[config.mk]
export PLATFORM = asap7
export DESIGN_NAME = serial_subtractor
export DESIGN_NICKNAME = d
export VERILOG_FILES = /design/src/rtl/arith_pkg.sv /design/src/rtl/full_subtractor.sv /design/src/rtl/serial_subtractor.sv
export SDC_FILE = /design/constraint.sdc
export NUM_CORES = 1
export LEC_CHECK = 0
export BUFFER_PORTS_ARGS = -buffer_cell BUFx4_ASAP7_75t_R
export CELL_PAD_IN_SITES_DETAIL_PLACEMENT = 0
export CELL_PAD_IN_SITES_GLOBAL_PLACEMENT = 1
export CORE_ASPECT_RATIO = 1.75
export CORE_UTILIZATION = 45
export CORNER = TC
export DETAILED_ROUTE_END_ITERATION = 10
export PLACE_DENSITY_LB_ADDON = 0.05
export SETUP_SLACK_MARGIN = 15.0
export SKIP_CTS_REPAIR_TIMING = 1
export SLEW_MARGIN = 20
export SYNTH_ARGS = -nofsm -noshare
export SYNTH_HDL_FRONTEND = slang
export SYNTH_SLANG_ARGS = --single-unit
[constraint.sdc]
# times in ps, capacitances in fF
create_clock -name clk -period 270 [get_ports clk]
set_input_delay 27 -clock clk [delete_from_list [all_inputs] [get_ports clk]]
set_output_delay 27 -clock clk [all_outputs]
set_load 3 [all_outputs]
[src/rtl/arith_pkg.sv]
// Shared definitions for the bit-serial arithmetic blocks (subtractor now, adder later).
// Holds the common FSM encoding and the handshake helpers.
package arith_pkg;

    typedef enum logic [1:0] {
        IDLE = 2'd0,
        BUSY = 2'd1,
        DONE = 2'd2
    } state_t;

    localparam int unsigned ARITH_MIN_WIDTH = 1;
    localparam int unsigned ARITH_MAX_WIDTH = 64;

    // Valid/ready: a transfer happens on a rising clk edge where both valid and ready are high.
    // Valid never waits on ready; ready may depend on state only.
    localparam logic HS_IDLE = 1'b0;
    localparam logic HS_ACTIVE = 1'b1;

    function automatic logic hs_fire(input logic valid, input logic ready);
        return valid && ready;
    endfunction

endpackage

[src/rtl/full_subtractor.sv]
// One-bit full subtractor: diff = a - b - bin, with borrow out.
module full_subtractor (
    input  logic a,
    input  logic b,
    input  logic bin,
    output logic diff,
    output logic bout
);

    assign diff = a ^ b ^ bin;
    assign bout = (~a & b) | (~(a ^ b) & bin);

endmodule

[src/rtl/serial_subtractor.sv]
// Bit-serial two's-complement subtractor, LSB first, one bit per clock,
// with valid/ready channels on operands and result.
module serial_subtractor
    import arith_pkg::*;
#(
    parameter int unsigned WIDTH = 8
) (
    input  logic             clk,
    input  logic             rst_n,
    input  logic             in_valid,
    output logic             in_ready,
    input  logic [WIDTH-1:0] a,
    input  logic [WIDTH-1:0] b,
    output logic             out_valid,
    input  logic             out_ready,
    output logic [WIDTH-1:0] diff,
    output logic             borrow,
    output logic             overflow,
    output logic             busy
);

    localparam int unsigned CW = $clog2(WIDTH + 1);
    localparam logic [CW-1:0] LAST_BIT = CW'(WIDTH - 1);

    state_t           state;
    logic [WIDTH-1:0] a_sh;
    logic [WIDTH-1:0] b_sh;
    logic [WIDTH-1:0] diff_next;
    logic [CW-1:0]    cnt;
    logic             br;
    logic             a_msb;
    logic             b_msb;
    logic             d;
    logic             bo;

    full_subtractor u_fs (
        .a    (a_sh[0]),
        .b    (b_sh[0]),
        .bin  (br),
        .diff (d),
        .bout (bo)
    );

    // The result register doubles as the shift register: new bits enter at the MSB.
    always_comb begin
        diff_next = diff >> 1;
        diff_next[WIDTH-1] = d;
    end

    assign borrow = br;

    always_ff @(posedge clk or negedge rst_n) begin
        if (!rst_n) begin
            state     <= IDLE;
            a_sh      <= '0;
            b_sh      <= '0;
            diff      <= '0;
            cnt       <= '0;
            br        <= 1'b0;
            a_msb     <= 1'b0;
            b_msb     <= 1'b0;
            overflow  <= 1'b0;
            out_valid <= 1'b0;
            in_ready  <= 1'b0;
            busy      <= 1'b0;
        end else begin
            case (state)
                IDLE: begin
                    in_ready <= HS_ACTIVE;
                    if (hs_fire(in_valid, in_ready)) begin
                        a_sh     <= a;
                        b_sh     <= b;
                        a_msb    <= a[WIDTH-1];
                        b_msb    <= b[WIDTH-1];
                        br       <= 1'b0;
                        cnt      <= '0;
                        overflow <= 1'b0;
                        in_ready <= HS_IDLE;
                        busy     <= 1'b1;
                        state    <= BUSY;
                    end
                end
                BUSY: begin
                    a_sh <= a_sh >> 1;
                    b_sh <= b_sh >> 1;
                    diff <= diff_next;
                    br   <= bo;
                    cnt  <= cnt + CW'(1);
                    if (cnt == LAST_BIT) begin
                        // d is the final result MSB, so overflow is known on this edge.
                        overflow  <= (a_msb != b_msb) && (d != a_msb);
                        busy      <= 1'b0;
                        out_valid <= HS_ACTIVE;
                        state     <= DONE;
                    end
                end
                DONE: begin
                    if (hs_fire(out_valid, out_ready)) begin
                        out_valid <= HS_IDLE;
                        in_ready  <= HS_ACTIVE;
                        state     <= IDLE;
                    end
                end
                default: begin
                    state <= IDLE;
                end
            endcase
        end
    end

endmodule

==> run_results.csv, run 1 <==
group,metric,value,unit
sta,rsz0062_at_grt,"false",
clock_tree,cts_tree,"done",
sta,worst_pin_slew,88.7,ps
sta,fin_setup_tns,0,ps
synthesis,yosysSeqAreaShare,49.9,%
global_routing,grt.overflow.total,0,
worst_setup_path,cp.arrival,275,ps
min_path,min-delay-path-class,"primary input to asynchronous set/reset pin",
worst_setup_path,r2r_start,"state[0]$_DFFE_PN0P_",
sta,setup_ws,29.9,ps
worst_setup_path,worstPathCellList,"INVx2 -> AO21x2 -> NAND2x2 -> AO32x1",
synthesis,syn_inst,201,
synthesis,yosysMostFrequentCell,"DFFASRHQNx1",
synthesis,synth.area.top_cells,"DFFASRHQNx1 (50%), AO21x1 (11%), OA21x2 (8.4%)",
worst_setup_path,reg2reg_to,"borrow$_DFFE_PN0P_",
global_routing,grt_pass1_wl,901,um
run_status,status,"completed",
synthesis,synth-simple-area-share,15.4,%
worst_setup_path,slowest_stage,"DFFASRHQNx1",
route,wl_m4,41,um
synthesis,synth_seq_cells,37,
sta,finClkSkew,4.27,ps
pwr,power_density,26600,nW/um^2
global_routing,grt_pass1_vias,1926,
clock_tree,clock_path_buffers,2,
die,start_util,46.1,%
job,max_cap_viol_count,0,
pwr,ir_drop,0.00466,V
global_routing,grt_max_degree,38,
synthesis,synth_top_cell_by_area,"DFFASRHQNx1",
die,dieArea,99.3,um^2
route,drt_first_pass_iters,3,
place,io_buffer_count,32,
route,drt_first_iter_violations,33,
place,place_congestion,0.509,
worst_setup_path,end_kind,"register",
route,wl_m3,299,um
route,num_vias,1942,
synthesis,yosysWarnings,1,
route,wire_per_inst,1.52,um
clock_tree,htreeDepth,2,
pwr,p_leak,24.0,nW
synthesis,synth_ff_type,"DFFASRHQNx1",
worst_setup_path,cp-start-kind,"register",
worst_setup_path,cp.required,305,ps
sta,fmax,4.17,GHz
worst_setup_path,cp_max_fo,18,
finish,postLayoutCoreUtil,58.9,%
synthesis,synth-xor-area-share,0.571,%
route,routedLengthm2,176,um
clock_tree,cts_root_buf,"BUFx2",
die,chipWidth,7.97,um
die,io_pins,33,
sta,slew_violations,0,
sta,relSlewSlack,72.3,%
sta,finalCritPeriodShare,88.9,%
sta,hold_viol,0,
finish,nets,298,
clock_tree,cts_buffers,5,
synthesis,synth_area,28.1,um^2
synthesis,synth-adder-area-share,0.727,%
pwr,p_total,956,uW
worst_setup_path,r2r_cells,4,
place,dp_hpwl,382,um
place,dp_worst_setup_slack,15.2,ps
route,vias_per_cell,5.50,
finish,area.growth.synth_to_final,27.8,%
synthesis,synth_compound_area_share,23.6,%
synthesis,ys_types,30,
route,antenna_left,0,
synthesis,ys_top_cells_by_count,"DFFASRHQNx1 (37), AO21x1 (35), INVx1 (34)",
clock_tree,clkTransAtPathRegs,31,ps
worst_setup_path,slowest_delay,68,ps
die,core_area,60.9,um^2
finish,antennaDiodeCount,0,
global_routing,track_usage,7.41,%
clock_tree,clk_latency,53,ps
sta,period_minus_slack,240,ps
synthesis,synth_top_cell_area_share,49.9,%
worst_setup_path,r2r_setup_slack,30,ps
synthesis,synth_comb_area_leader,"compound AO/OA/AOI/OAI gates",
finish,drive_gt1_share,31.8,%
clock_tree,cts.sinks,37,
die,die_h,12.5,um
sta,setup_violations,0,
die,num_rows,38,
route,drc,0,
route,drt-total-wl,537,um
route,routed.top_layer,"M5",
synthesis,synth_area_per_cell,0.140,um^2
worst_setup_path,path_class,"register to register",
synthesis,async_reset_ff_share,100,%
[flip-flops by register name, indices dropped and copies added (netlist names)]
name / cells
a_sh: 8
b_sh: 8
diff: 8
cnt: 4
state: 2
a_msb: 1
b_msb: 1
borrow: 1
busy: 1
in_ready: 1
out_valid: 1
overflow: 1
[worst max-delay path by stage]
stage               slack (ps)                   end                 start  depth (start not counted)
finish                      30    borrow$_DFFE_PN0P_  state[0]$_DFFE_PN0P_                          4
global route                20   b_sh[4]$_DFFE_PN0P_  state[1]$_DFFE_PN0P_                          5
CTS                         14  overflow$_DFFE_PN0P_    borrow$_DFFE_PN0P_                          5
detailed placement          15  overflow$_DFFE_PN0P_   b_sh[0]$_DFFE_PN0P_                          5
global placement            18  overflow$_DFFE_PN0P_   b_sh[0]$_DFFE_PN0P_                          5
floorplan                   18  overflow$_DFFE_PN0P_    borrow$_DFFE_PN0P_                          5
[per-stage QoR]
| step | cell area [um^2] | hold WS, ps | cells |
|---|---|---|---|
| finish | 35.9 | 9.07 | 353 |
| detailed placement | 34.7 | 48.3 | 339 |
| floorplan | 29.7 | 5.84 | 237 |
| global placement | 34.7 | 48.7 | 339 |
| CTS | 35.3 | -15.6 | 346 |
| global route | 35.9 | 8.23 | 353 |
[logic make-up after synthesis]
kind of cell	count (synthesis)
buffers and inverters	48
AND/OR/NAND/NOR	45
AO/OA/AOI/OAI	68
flip-flops	37
XOR/XNOR	1
adder cells (fa/ha/maj)	1
other	1
[power breakdown]
part / switching (mW) / total, mW / internal (mW)
registers: 0.0403 / 0.316 / 0.275
logic: 0.264 / 0.555 / 0.291
clock network: 0.0503 / 0.0851 / 0.0348
total: 0.354 / 0.956 / 0.602
[metal layers]
metal | track usage, % | up-vias
M4 | 2.95 | 21
M5 | 2.77 | 0
M3 | 16.2 | 80
M6 | 0 | 0
M7 | 0 | -
M1 | - | 774
M2 | 14.3 | 1067
[critical path, delay by kind of cell, from the launching register on]
kind	cells	cell delay, ps
buffers and inverters	1	28
and+or+nand+nor	1	39
DFF	1	68
AOI/OAI and AO/OA	2	82
[cell usage in the layout (no fill, tap or decap), drive strengths merged]
cell       netlist  routed
NAND3            1       1
AO21            36      36
AND2             1       1
OAI22            1       1
NAND2            4       4
OR3             11      11
AO32             1       1
AND3            15      15
OA21            23      23
OAI21            3       3
TIEHI            1      37
INV             37      37
NOR2             8       8
AO22             2       2
AND4             1       1
OR4              1       1
DFFASRHQN       37      37
AND5             1       1
BUF             11      51
XNOR2            1       1
FA               1       1
OR2              2       2
OA211            2       2
[layout make-up]
type | count | area, um^2
Fill cell | 369 | 25.0
Sequential cell | 37 | 14.0
Multi-Input combinational cell | 115 | 11.4
Timing Repair Buffer | 44 | 4.40
Tap cell | 76 | 2.22
Inverter | 37 | 1.68
Tie cell | 37 | 1.62
Clock buffer | 7 | 0.612
(Power assumes the default switching activity.)
==> run 2, diff against run 1 <==
ABC_AREA = 0   (was unset)
CORE_ASPECT_RATIO = unset   (was 1.75)
CORE_UTILIZATION = 41   (was 45)
clock period = 210 ps   (was 270 ps; I/O delays follow)
==> run 2 against run 1 <==
Against the previous run:
- the flow now finishes with violations (setup timing)
- core utilization rose by 1.0 points
- flip-flop and latch count did not move
- hold slack got worse by 3.3 ps
- combinational power rose by 65%
- clock-buffer cell count rose by 1
- critical path depth rose by 2
- die area rose by 6.4%
- critical endpoint is now overflow$_DFFE_PN0P_
==> run_results.csv, run 2 (synthesis gave the netlist of run 1 again) <==
group,metric,value,unit
run_status,status,"finished, violations left",
run_status,failed_checks,"setup timing",
route,routed.top_layer,"M5",
finish,fillerInstances,408,
global_routing,grt_pass1_vias,1930,
global_routing,grt_pass1_wl,870,um
die,core_area,66.5,um^2
finish,antennaDiodeCount,0,
sta,hold_viol,0,
sta,worst_pin_slew,162,ps
route,drt_first_pass_iters,3,
pwr,ir_drop,0.00683,V
finish,nets,326,
sta,setup_violations,20,
route,antenna_left,0,
die,dieArea,106,um^2
route,wl_m4,37,um
pwr,combPwrFrac,63.0,%
pwr,power.share.clock,9.4,%
place,io_buffer_count,32,
sta,finalCritPeriodShare,106,%
finish,ff_latch_area,14.0,um^2
worst_setup_path,cp_max_fo,2,
sta,finClkSkew,4.56,ps
finish,fin_area,39.8,um^2
route,wire_per_inst,1.57,um
clock_tree,cts_tree,"done",
worst_setup_path,cp-start-kind,"register",
worst_setup_path,end_kind,"register",
die,io_pins,33,
sta,setup_ws,-13.5,ps
route,routedLengthm2,234,um
place,postPlaceCellArea,35.5,um^2
worst_setup_path,path_class,"register to register",
worst_setup_path,cp.required,245,ps
clock_tree,clkTransAtPathRegs,34,ps
route,num_vias,2109,
route,drc,0,
finish,drive_gt1_share,40.5,%
die,num_rows,30,
global_routing,grt_max_degree,38,
route,drt-total-wl,574,um
die,die_h,10.3,um
clock_tree,cts_buffers,5,
finish,multi_input_area,11.6,um^2
clock_tree,cts_root_buf,"BUFx2",
finish,final_cell_mix,"DFFASRHQNx1 (37), TIEHIx1 (37), AO21x1 (35), INVx1 (31), BUFx4 (28)",
place,place_congestion,0.513,
pwr,power_switching,506,uW
sta,rsz0062_at_grt,"true",
route,drt_first_iter_violations,21,
pwr,power_density,36500,nW/um^2
route,vias_per_cell,5.76,
die,chipWidth,10.3,um
clock_tree,cts.sinks,37,
sta,period_minus_slack,223,ps
sta,slew_violations,0,
route,wl_m3,275,um
die,start_util,42.3,%
pwr,p_int,948,uW
place,dp_hpwl,364,um
finish,reg.largest.list,"a_sh: 8 flops, b_sh: 8 flops, diff: 8 flops",
clock_tree,clk_latency,52,ps
pwr,sequentialPowerShare,27.7,%
finish,area.growth.synth_to_final,41.8,%
clock_tree,clock_path_buffers,2,
pwr,p_leak,31.8,nW
sta,relSlewSlack,49.3,%
sta,fmax,4.48,GHz
clock_tree,htreeDepth,2,
min_path,min-delay-path-class,"primary input to asynchronous set/reset pin",
job,max_cap_viol_count,0,
sta,fin_setup_tns,-170,ps
worst_setup_path,cp.arrival,258,ps
global_routing,grt.overflow.total,0,
global_routing,track_usage,6.30,%
pwr,swShare,34.8,%
-- run 2: cell types whose count changed in the layout (fill, tap and decap cells not counted), sizes merged --
cell and change:
BUF +29
-- run 2: critical path, cell delays in order, from the launching register on --
cell and delay (ps):
DFFASRHQNx1 65, INVx2 15, FAx1 51, BUFx3 29, NAND3x1 10, AO21x1 24, OAI21x1 12
-- run 2: metal layers --
| layer | global-route usage [%] | vias up |
|---|---|---|
| M7 | 0 | - |
| M6 | 0 | 0 |
| M5 | 2.53 | 0 |
| M4 | 2.13 | 25 |
| M3 | 12.0 | 84 |
| M2 | 14.3 | 1169 |
| M1 | - | 831 |
-- run 2: path summary, 6_finish.rpt --
check	start	to	slack, ps	depth (start not counted)
max	borrow$_DFFE_PN0P_	overflow$_DFFE_PN0P_	-13	6
min	rst_n	a_sh[5]$_DFFE_PN0P_	6	4
max reg2reg	borrow$_DFFE_PN0P_	overflow$_DFFE_PN0P_	-13	6
min reg2reg	b_sh[4]$_DFFE_PN0P_	b_sh[4]$_DFFE_PN0P_	68	2
max in group asynchronous	rst_n	b_sh[2]$_DFFE_PN0P_	105	5
min in group clk	b[7]	b_sh[7]$_DFFE_PN0P_	7	3
-- run 2: final cells by class --
| type | count | share of cell area [%] |
|---|---|---|
| clock buffers | 8 | 2.12 |
| inverters | 37 | 4.39 |
| well taps | 60 | 4.39 |
| repair buffers | 72 | 20.7 |
| flip-flops and latches | 37 | 35.2 |
| multi-input cells | 115 | 29.2 |
| tie cells | 37 | 4.06 |
-- run 2: stage by stage --
step	power (mW)	instances	hold slack (ps)	utilization [%]	setup slack, ps
after CTS	1.31	340	-21.5	54.6	-13.9
after global routing	1.51	366	2.84	59.9	-22.1
final	1.45	366	5.73	59.9	-13.5
after floorplan	1.02	237	-0.163	-	-32.1
after detailed placement	1.17	332	42.6	53.3	-13.8
after global placement	1.17	332	42.3	53.3	-7.65
-- run 2: power groups by stage --
stage / Clock, mW / Combinational, mW / Sequential (mW)
after CTS: 0.139 / 0.767 / 0.399
final: 0.136 / 0.916 / 0.402
after floorplan: 0 / 0.612 / 0.406
after global placement: 0 / 0.761 / 0.406
after global routing: 0.144 / 0.958 / 0.407
after detailed placement: 0 / 0.764 / 0.407
